$ cat src/rtl/get_buffer_pkg.sv
// Shared types and defaults for the receive-side get buffer.
package get_buffer_pkg;

  localparam int GB_DATA_W  = 64;
  localparam int GB_NUM_CFG = 4;

  // Meaning of each config register slot loaded during the com phase
  typedef enum logic [1:0] {
    CFG_LEN  = 2'd0,
    CFG_ADDR = 2'd1,
    CFG_MODE = 2'd2,
    CFG_RSV  = 2'd3
  } cfg_idx_e;

  // One FIFO slot: the data word plus its end-of-run tag
  typedef struct packed {
    logic                 last;
    logic [GB_DATA_W-1:0] data;
  } fifo_entry_t;

endpackage

$ cat src/rtl/get_buffer_if.sv
// Stream-side and core-side signals of the get buffer, bundled.
interface get_buffer_if import get_buffer_pkg::*; #(
  parameter int DATA_W  = GB_DATA_W,
  parameter int NUM_CFG = GB_NUM_CFG
);

  logic                        run;
  logic                        com;
  logic                        get_v;
  logic                        get_c;
  logic [DATA_W-1:0]           get_data;
  logic                        core_ready;
  logic                        core_valid;
  logic [DATA_W-1:0]           core_data;
  logic                        core_last;
  logic                        almost_full;
  logic                        overflow;
  logic [NUM_CFG*DATA_W-1:0]   cfg;

  // Upstream accept logic plus the cores
  modport master (
    output run, com, get_v, get_c, get_data, core_ready,
    input  core_valid, core_data, core_last, almost_full, overflow, cfg
  );

  // The buffer itself
  modport slave (
    input  run, com, get_v, get_c, get_data, core_ready,
    output core_valid, core_data, core_last, almost_full, overflow, cfg
  );

endinterface

$ cat src/rtl/get_buffer_sync_fifo.sv
// Show-ahead synchronous FIFO: head word is read combinationally from storage.
// Pointers carry one extra wrap bit so full/empty fall out of an MSB compare.
module sync_fifo #(
  parameter  int WIDTH = 65,
  parameter  int DEPTH = 16,
  localparam int PTR_W = $clog2(DEPTH) + 1
) (
  input  logic             clk,
  input  logic             rst_n,
  input  logic             i_wr_en,
  input  logic [WIDTH-1:0] i_wr_data,
  input  logic             i_rd_en,
  output logic [WIDTH-1:0] o_rd_data,
  output logic             o_empty,
  output logic             o_full,
  output logic [PTR_W-1:0] o_count
);

  logic [PTR_W-1:0] r_wr_ptr;
  logic [PTR_W-1:0] r_rd_ptr;
  logic [WIDTH-1:0] r_mem [DEPTH];

  logic [PTR_W-2:0] w_wr_addr;
  logic [PTR_W-2:0] w_rd_addr;
  logic             w_rd;
  logic             w_wr;

  assign w_wr_addr = r_wr_ptr[PTR_W-2:0];
  assign w_rd_addr = r_rd_ptr[PTR_W-2:0];

  assign o_empty = (r_wr_ptr == r_rd_ptr);
  assign o_full  = (r_wr_ptr[PTR_W-1] != r_rd_ptr[PTR_W-1]) &&
                   (w_wr_addr == w_rd_addr);
  assign o_count = r_wr_ptr - r_rd_ptr;

  // A read on an empty FIFO is ignored; a read on a full FIFO frees the slot
  // that a same-cycle write then reuses.
  assign w_rd = i_rd_en & ~o_empty;
  assign w_wr = i_wr_en & (~o_full | w_rd);

  assign o_rd_data = r_mem[w_rd_addr];

  // Storage array: data only, never reset
  always_ff @(posedge clk) begin
    if (w_wr) begin
      r_mem[w_wr_addr] <= i_wr_data;
    end
  end

  // Read/write pointers with natural wrap
  always_ff @(posedge clk or negedge rst_n) begin
    if (!rst_n) begin
      r_wr_ptr <= '0;
      r_rd_ptr <= '0;
    end else begin
      if (w_wr) r_wr_ptr <= r_wr_ptr + PTR_W'(1);
      if (w_rd) r_rd_ptr <= r_rd_ptr + PTR_W'(1);
    end
  end

endmodule

$ cat src/rtl/get_buffer.sv
// Receive-side buffer: run-phase words go through a show-ahead FIFO to the
// cores with an end-of-run tag; com-phase words load a small config file.
module get_buffer import get_buffer_pkg::*; #(
  parameter int DATA_W   = GB_DATA_W,
  parameter int DEPTH    = 16,
  parameter int NUM_CFG  = GB_NUM_CFG,
  parameter int AF_SLACK = 2
) (
  input logic         clk,
  input logic         rst_n,
  get_buffer_if.slave bus
);

  localparam int CNT_W = $clog2(DEPTH) + 1;
  localparam int IDX_W = (NUM_CFG > 1) ? $clog2(NUM_CFG) : 1;
  localparam int ENT_W = DATA_W + 1;

  // A programmed length of zero behaves like one: every word is last
  function automatic logic [DATA_W-1:0] effective_len(input logic [DATA_W-1:0] len);
    return (len == '0) ? DATA_W'(1) : len;
  endfunction

  // Config index steps forward and wraps after the last register
  function automatic logic [IDX_W-1:0] next_idx(input logic [IDX_W-1:0] idx);
    return (idx == IDX_W'(NUM_CFG - 1)) ? '0 : idx + IDX_W'(1);
  endfunction

  logic [DATA_W-1:0] r_cfg [NUM_CFG];
  logic [IDX_W-1:0]  r_cfg_idx;
  logic [DATA_W-1:0] r_word_cnt;
  logic              r_run_d;
  logic              r_com_d;
  logic              r_overflow;

  logic              w_com_rise;
  logic              w_run_fall;
  logic              w_cfg_wr;
  logic [IDX_W-1:0]  w_idx_base;
  logic              w_full;
  logic              w_empty;
  logic [CNT_W-1:0]  w_count;
  logic [CNT_W-1:0]  w_free;
  logic              w_rd_acc;
  logic              w_wr_acc;
  logic [DATA_W-1:0] w_len_m1;
  logic              w_tag_last;
  logic [ENT_W-1:0]  w_wr_ent;
  logic [ENT_W-1:0]  w_rd_ent;

  assign w_com_rise = bus.com & ~r_com_d;
  assign w_run_fall = ~bus.run & r_run_d;

  // A run beat takes priority if both beats ever show up together
  assign w_cfg_wr   = bus.get_c & ~bus.get_v;
  assign w_idx_base = w_com_rise ? '0 : r_cfg_idx;

  assign w_rd_acc = ~w_empty & bus.core_ready;
  assign w_wr_acc = bus.get_v & (~w_full | w_rd_acc);

  assign w_len_m1   = effective_len(r_cfg[IDX_W'(CFG_LEN)]) - DATA_W'(1);
  assign w_tag_last = (r_word_cnt == w_len_m1);
  assign w_wr_ent   = {w_tag_last, bus.get_data};

  sync_fifo #(
    .WIDTH (ENT_W),
    .DEPTH (DEPTH)
  ) u_fifo (
    .clk       (clk),
    .rst_n     (rst_n),
    .i_wr_en   (w_wr_acc),
    .i_wr_data (w_wr_ent),
    .i_rd_en   (w_rd_acc),
    .o_rd_data (w_rd_ent),
    .o_empty   (w_empty),
    .o_full    (w_full),
    .o_count   (w_count)
  );

  assign w_free = CNT_W'(DEPTH) - w_count;

  assign bus.core_valid  = ~w_empty;
  assign bus.core_data   = w_rd_ent[DATA_W-1:0];
  assign bus.core_last   = w_rd_ent[DATA_W] & ~w_empty;
  assign bus.almost_full = (w_free <= CNT_W'(AF_SLACK));
  assign bus.overflow    = r_overflow;

  for (genvar g = 0; g < NUM_CFG; g++) begin : g_cfg_out
    assign bus.cfg[g*DATA_W +: DATA_W] = r_cfg[g];
  end

  // Phase-level history for the com rise / run fall detectors
  always_ff @(posedge clk or negedge rst_n) begin
    if (!rst_n) begin
      r_run_d <= 1'b0;
      r_com_d <= 1'b0;
    end else begin
      r_run_d <= bus.run;
      r_com_d <= bus.com;
    end
  end

  // Config register file loaded one beat at a time
  always_ff @(posedge clk or negedge rst_n) begin
    if (!rst_n) begin
      for (int i = 0; i < NUM_CFG; i++) r_cfg[i] <= '0;
    end else if (w_cfg_wr) begin
      r_cfg[w_idx_base] <= bus.get_data;
    end
  end

  // Config write index: restarts at 0 on each com rise
  always_ff @(posedge clk or negedge rst_n) begin
    if (!rst_n) begin
      r_cfg_idx <= '0;
    end else if (w_cfg_wr) begin
      r_cfg_idx <= next_idx(w_idx_base);
    end else begin
      r_cfg_idx <= w_idx_base;
    end
  end

  // Run word counter: restarts after each tagged word and when run ends
  always_ff @(posedge clk or negedge rst_n) begin
    if (!rst_n) begin
      r_word_cnt <= '0;
    end else if (w_run_fall) begin
      r_word_cnt <= '0;
    end else if (w_wr_acc) begin
      r_word_cnt <= w_tag_last ? '0 : r_word_cnt + DATA_W'(1);
    end
  end

  // Sticky overflow: a run beat arrived with no room and no read to make room
  always_ff @(posedge clk or negedge rst_n) begin
    if (!rst_n) begin
      r_overflow <= 1'b0;
    end else if (bus.get_v & w_full & ~w_rd_acc) begin
      r_overflow <= 1'b1;
    end
  end

endmodule

$ cat src/flat_wrapper.sv
// flat-port wrapper written by rule: the top's interface ports become plain ports
module get_buffer_flat import get_buffer_pkg::*;
#(
  parameter int DATA_W   = GB_DATA_W,
  parameter int DEPTH    = 16,
  parameter int NUM_CFG  = GB_NUM_CFG,
  parameter int AF_SLACK = 2
)
  (clk, rst_n, bus_run, bus_com, bus_get_v, bus_get_c, bus_get_data, bus_core_ready, bus_core_valid, bus_core_data, bus_core_last, bus_almost_full, bus_overflow, bus_cfg);
  get_buffer_if #(.DATA_W(DATA_W), .NUM_CFG(NUM_CFG)) bus_i ();
  input logic clk;
  input logic rst_n;
  input wire logic [$bits(bus_i.run)-1:0] bus_run;
  input wire logic [$bits(bus_i.com)-1:0] bus_com;
  input wire logic [$bits(bus_i.get_v)-1:0] bus_get_v;
  input wire logic [$bits(bus_i.get_c)-1:0] bus_get_c;
  input wire logic [$bits(bus_i.get_data)-1:0] bus_get_data;
  input wire logic [$bits(bus_i.core_ready)-1:0] bus_core_ready;
  output wire logic [$bits(bus_i.core_valid)-1:0] bus_core_valid;
  output wire logic [$bits(bus_i.core_data)-1:0] bus_core_data;
  output wire logic [$bits(bus_i.core_last)-1:0] bus_core_last;
  output wire logic [$bits(bus_i.almost_full)-1:0] bus_almost_full;
  output wire logic [$bits(bus_i.overflow)-1:0] bus_overflow;
  output wire logic [$bits(bus_i.cfg)-1:0] bus_cfg;
  assign bus_i.run = bus_run;
  assign bus_i.com = bus_com;
  assign bus_i.get_v = bus_get_v;
  assign bus_i.get_c = bus_get_c;
  assign bus_i.get_data = bus_get_data;
  assign bus_i.core_ready = bus_core_ready;
  assign bus_core_valid = bus_i.core_valid;
  assign bus_core_data = bus_i.core_data;
  assign bus_core_last = bus_i.core_last;
  assign bus_almost_full = bus_i.almost_full;
  assign bus_overflow = bus_i.overflow;
  assign bus_cfg = bus_i.cfg;
  get_buffer #(.DATA_W(DATA_W), .DEPTH(DEPTH), .NUM_CFG(NUM_CFG), .AF_SLACK(AF_SLACK)) u_core (.clk(clk), .rst_n(rst_n), .bus(bus_i));
endmodule
$ cat config.mk
export PLATFORM = ihp-sg13g2
export DESIGN_NAME = get_buffer_flat
export DESIGN_NICKNAME = d
export VERILOG_FILES = /design/src/rtl/get_buffer_pkg.sv /design/src/rtl/get_buffer_if.sv /design/src/rtl/get_buffer_sync_fifo.sv /design/src/rtl/get_buffer.sv /design/src/flat_wrapper.sv
export SDC_FILE = /design/constraint.sdc
export NUM_CORES = 2
export LEC_CHECK = 0
export BUFFER_PORTS_ARGS = -buffer_cell sg13g2_buf_2
export CAP_MARGIN = 20
export CELL_PAD_IN_SITES_DETAIL_PLACEMENT = 1
export CELL_PAD_IN_SITES_GLOBAL_PLACEMENT = 1
export CORE_ASPECT_RATIO = 1.1
export CORE_UTILIZATION = 45
export CTS_BUF_LIST = sg13g2_buf_16
export CTS_CLUSTER_SIZE = 7
export DETAILED_ROUTE_END_ITERATION = 8
export PLACE_DENSITY = 0.75
export SETUP_SLACK_MARGIN = 0.02
export SYNTH_ARGS = -nofsm -noshare
export SYNTH_HDL_FRONTEND = slang
export SYNTH_SLANG_ARGS = --single-unit
$ cat constraint.sdc
create_clock -name clk -period 2 [get_ports clk]
set_input_delay 0.2 -clock clk [delete_from_list [all_inputs] [get_ports clk]]
set_output_delay 0.2 -clock clk [all_outputs]
set_load 0.01 [all_outputs]
==> results.yml <==
placed_design:
  port_buffers: 394
  place_hpwl_mm: 199
  placed_area_um2: 132000
  dp_cells: 6173
  pre_cts_slack_ns: -0.739
  place_congestion: 0.507
clock_network:
  cts.path.max_buffers: 4
  htree_num_levels: 5
  path_clk_slew_ns: 0.02
  clock_latency_ns: 0.46
  cts-root-buf: "buf_16"
  cts.sinks: 1375
  cts_tree: "done"
  numCtsBuffers: 246
floorplan:
  taps: 0
  die-area_um2: 298000
  coreArea_um2: 259000
  pin_count: 395
  die_x_um: 522
  row_count: 141
  die_h_um: 571
  start_util_pct: 45.3
worst_setup_path:
  crit_arrival_ns: 2.73
  start_kind: "flop"
  r2r-end: "u_core.r_word_cnt[55]$_DFFE_PN0P_"
  required_ns: 2.32
  path_cells: "nor4_2 > buf_2 > nand4_1 > buf_4 > nor3_2 > buf_2 > buf_2 > nor4_2 > buf_2 > a21o_1 > a22oi_1 > nand4_1 > nor4_2 > buf_2 > buf_16 > buf_16 > buf_1 > a21oi_2"
  rr_startpoint: "u_core.bus.cfg[51]$_DFFE_PN0P_"
  crit_slowest_cell: "nor4_2"
  worst_path_most_repeated_cell: "buf_2"
  crit_type: "reg -> reg"
  ff2ff_setup_slack_ns: -0.40
  crit_start: "u_core.bus.cfg[51]$_DFFE_PN0P_"
  cp-end-kind: "flop"
  reg2regPathDepth: 18
  slowest_delay_ns: 0.22
  crit_fanout: 8
timing:
  hold_viol_final: 0
  fin_ws_ns: -0.403
  fin_crit_ns: 2.40
  worstMarginPinSlew_ns: 0.473
  finalMaxSlewViolations: 0
  max_freq_mhz: 416
  min_period_over_period_pct: 120
  skew_ns: 0.0374
  setup_violations: 100
  drv_fanout: 1
  rsz0062_at_grt: "true"
  hold_ws_ns: 0.263
  slew_headroom_pct: 81.1
  finalSetupTns_ns: -27.92
grt:
  grt_pass1_wl_mm: 383
  grt_max_degree: 17
  antenna_found_initial: 2
  grt_pass1_vias: 44900
  grt_use_total_pct: 11.2
  gr-total-overflow: 0
synthesis:
  synth_seq_cells: 1375
  ys.flop_type: "dfrbpq_1"
  syn_area_um2: 118000
  synth.distinct_cells: 36
  yosys_warnings: 1
  syn_inst: 4462
  syn_avg_cell_area_um2: 26.3
  ys_seq_area_share_pct: 57.3
hold_path:
  hold_path.class: "in -> reg"
  min_to: "u_core.r_com_d$_DFF_PN0_"
  hold_path_depth: 2
  min_from: "bus_com"
finish:
  design_area_um2: 152000
  nets: 6702
  layoutNonFillerInstCount: 6640
  areaGrowthSynthToFinish_pct: 29.0
  layout-drive-gt1-share_pct: 19.0
  fillCellCount: 14200
  num_antenna_cells: 0
pwr:
  leakagePower_uw: 7.52
  p_per_area_nw_per_um2: 805
  vdd_drop_max_mv: 16.2
status:
  violations: "fanout limit, setup timing"
  status: "finished, violations left"
detailed_routing:
  drt_wl_total_mm: 268
  antenna_left: 0
  vias_per_cell: 6.18
  route.metal3.wl_mm: 113
  drt_iter0_markers: 1963
  metal4_wirelength_mm: 4.64
  vias: 41000
  metal2_length_mm: 151
  wl_per_cell_um: 40.4
  dr.pass1.iters: 5
  drcViolationCount: 0
flow_run:
  cap_viol_max_count: 0
[worst max path at each step]
| stage | to | slack (ns) |
|---|---|---|
| 2_1_floorplan | u_core.u_fifo.r_mem[8][64]$_DFFE_PP_ | -0.1 |
| 3_3_place_gp | u_core.r_word_cnt[45]$_DFFE_PN0P_ | -0.64 |
| 3_5_place_dp | u_core.r_word_cnt[43]$_DFFE_PN0P_ | -0.74 |
| 4_1_cts | u_core.r_word_cnt[61]$_DFFE_PN0P_ | -0.29 |
| 5_1_grt | u_core.r_word_cnt[22]$_DFFE_PN0P_ | -0.56 |
| 6_report | u_core.r_word_cnt[55]$_DFFE_PN0P_ | -0.40 |
[Yosys cell counts (all sizes together), types with 22 or more instances]
master / number / area [um2]
dfrbpq: 1375 / 67400
mux2: 1295 / 23500
buf: 619 / 5280
mux4: 325 / 12400
nand2: 120 / 875
xnor2: 84 / 1220
a21oi: 79 / 1050
nor2: 78 / 566
o21ai: 58 / 526
xor2: 58 / 842
nand3: 54 / 490
nor4: 51 / 631
nand4: 42 / 457
nor3: 28 / 261
or2: 22 / 200
[placed cells by master (no fill, tap or decap), drive strengths merged, types with 15 or more instances in the layout]
master,instances
buf,1683
dfrbpq,1375
mux2,1295
tiehi,1040
mux4,325
nand2,120
xnor2,84
a21oi,79
nor2,78
dlygate4sd3,69
xor2,58
o21ai,58
nand3,54
nor4,51
nand4,42
nor3,28
inv,27
or2,22
nand2b,21
nor2b,18
and4,16
a221oi,15
or4,15
and2,15
[cell families after synthesis]
group / Yosys count / share of synthesized area [%]
multiplexers: 1620 / 30.5
flip-flops: 1375 / 57.3
buffers and inverters: 640 / 4.59
AND/OR/NAND/NOR: 513 / 4.12
AO/OA/AOI/OAI: 171 / 1.72
XOR/XNOR: 142 / 1.75
other: 1 / 0.00617
[stage by stage]
stage	power (uW)	utilization (%)
2_1_floorplan	79100	-
3_3_place_gp	89800	50.9
3_5_place_dp	90700	50.9
4_1_cts	121000	57.2
5_1_grt	127000	58.5
6_report	122000	58.5
[cell type report]
class / instances / area (um2) / area share [%]
Multi-Input combinational cell: 2446 / 45100 / 29.7
Clock inverter: 6 / 38.1 / 0.0251
Clock buffer: 251 / 11400 / 7.50
Timing Repair Buffer: 1501 / 20200 / 13.3
Sequential cell: 1375 / 67400 / 44.4
Inverter: 21 / 116 / 0.0765
Tie cell: 1040 / 7550 / 4.98
[critical path: cells and delay by family (launching register included)]
kind	cells	cell delay, ns
buffers and inverters	9	0.94
and+or+nand+nor	6	0.91
AOI/OAI and AO/OA	3	0.26
DFF	1	0.18
[timing repair]
action / 4_1_cts / 5_1_grt
endpoints found under the hold margin: 367 / 0
setup endpoints to repair: 242 / 896
hold buffers: 69 / 0
resized for setup: 370 / 289
pin swaps: 32 / 29
setup buffers: 50 / 111
[report_power, final]
part	switching [uW]	total, uW	internal [uW]
Combinational	14000	36200	22300
Clock	8850	27100	18200
Sequential	4470	58800	54300
[per-layer routing]
| metal | GRT usage [%] | vias up | part of all wire [%] |
|---|---|---|---|
| Metal1 | - | 20900 | - |
| Metal2 | 27.7 | 19700 | 56 |
| Metal3 | 17.5 | 438 | 42 |
| Metal4 | 0.275 | 2 | 1.7 |
| Metal5 | 0 | - | 0.0075 |
[sequential cells by signal, indices dropped and copies added (netlist names)]
name and cells:
u_core.u_fifo.r_wr_ptr 5, u_core.r_word_cnt 64, u_core.bus.overflow 1, u_core.u_fifo.r_mem 1040, u_core.r_com_d 1, u_core.r_cfg_idx 2, u_core.bus.cfg 256, u_core.r_run_d 1
u_core.u_fifo.r_rd_ptr 5
No activity file was read; power rests on OpenSTA's default activity.
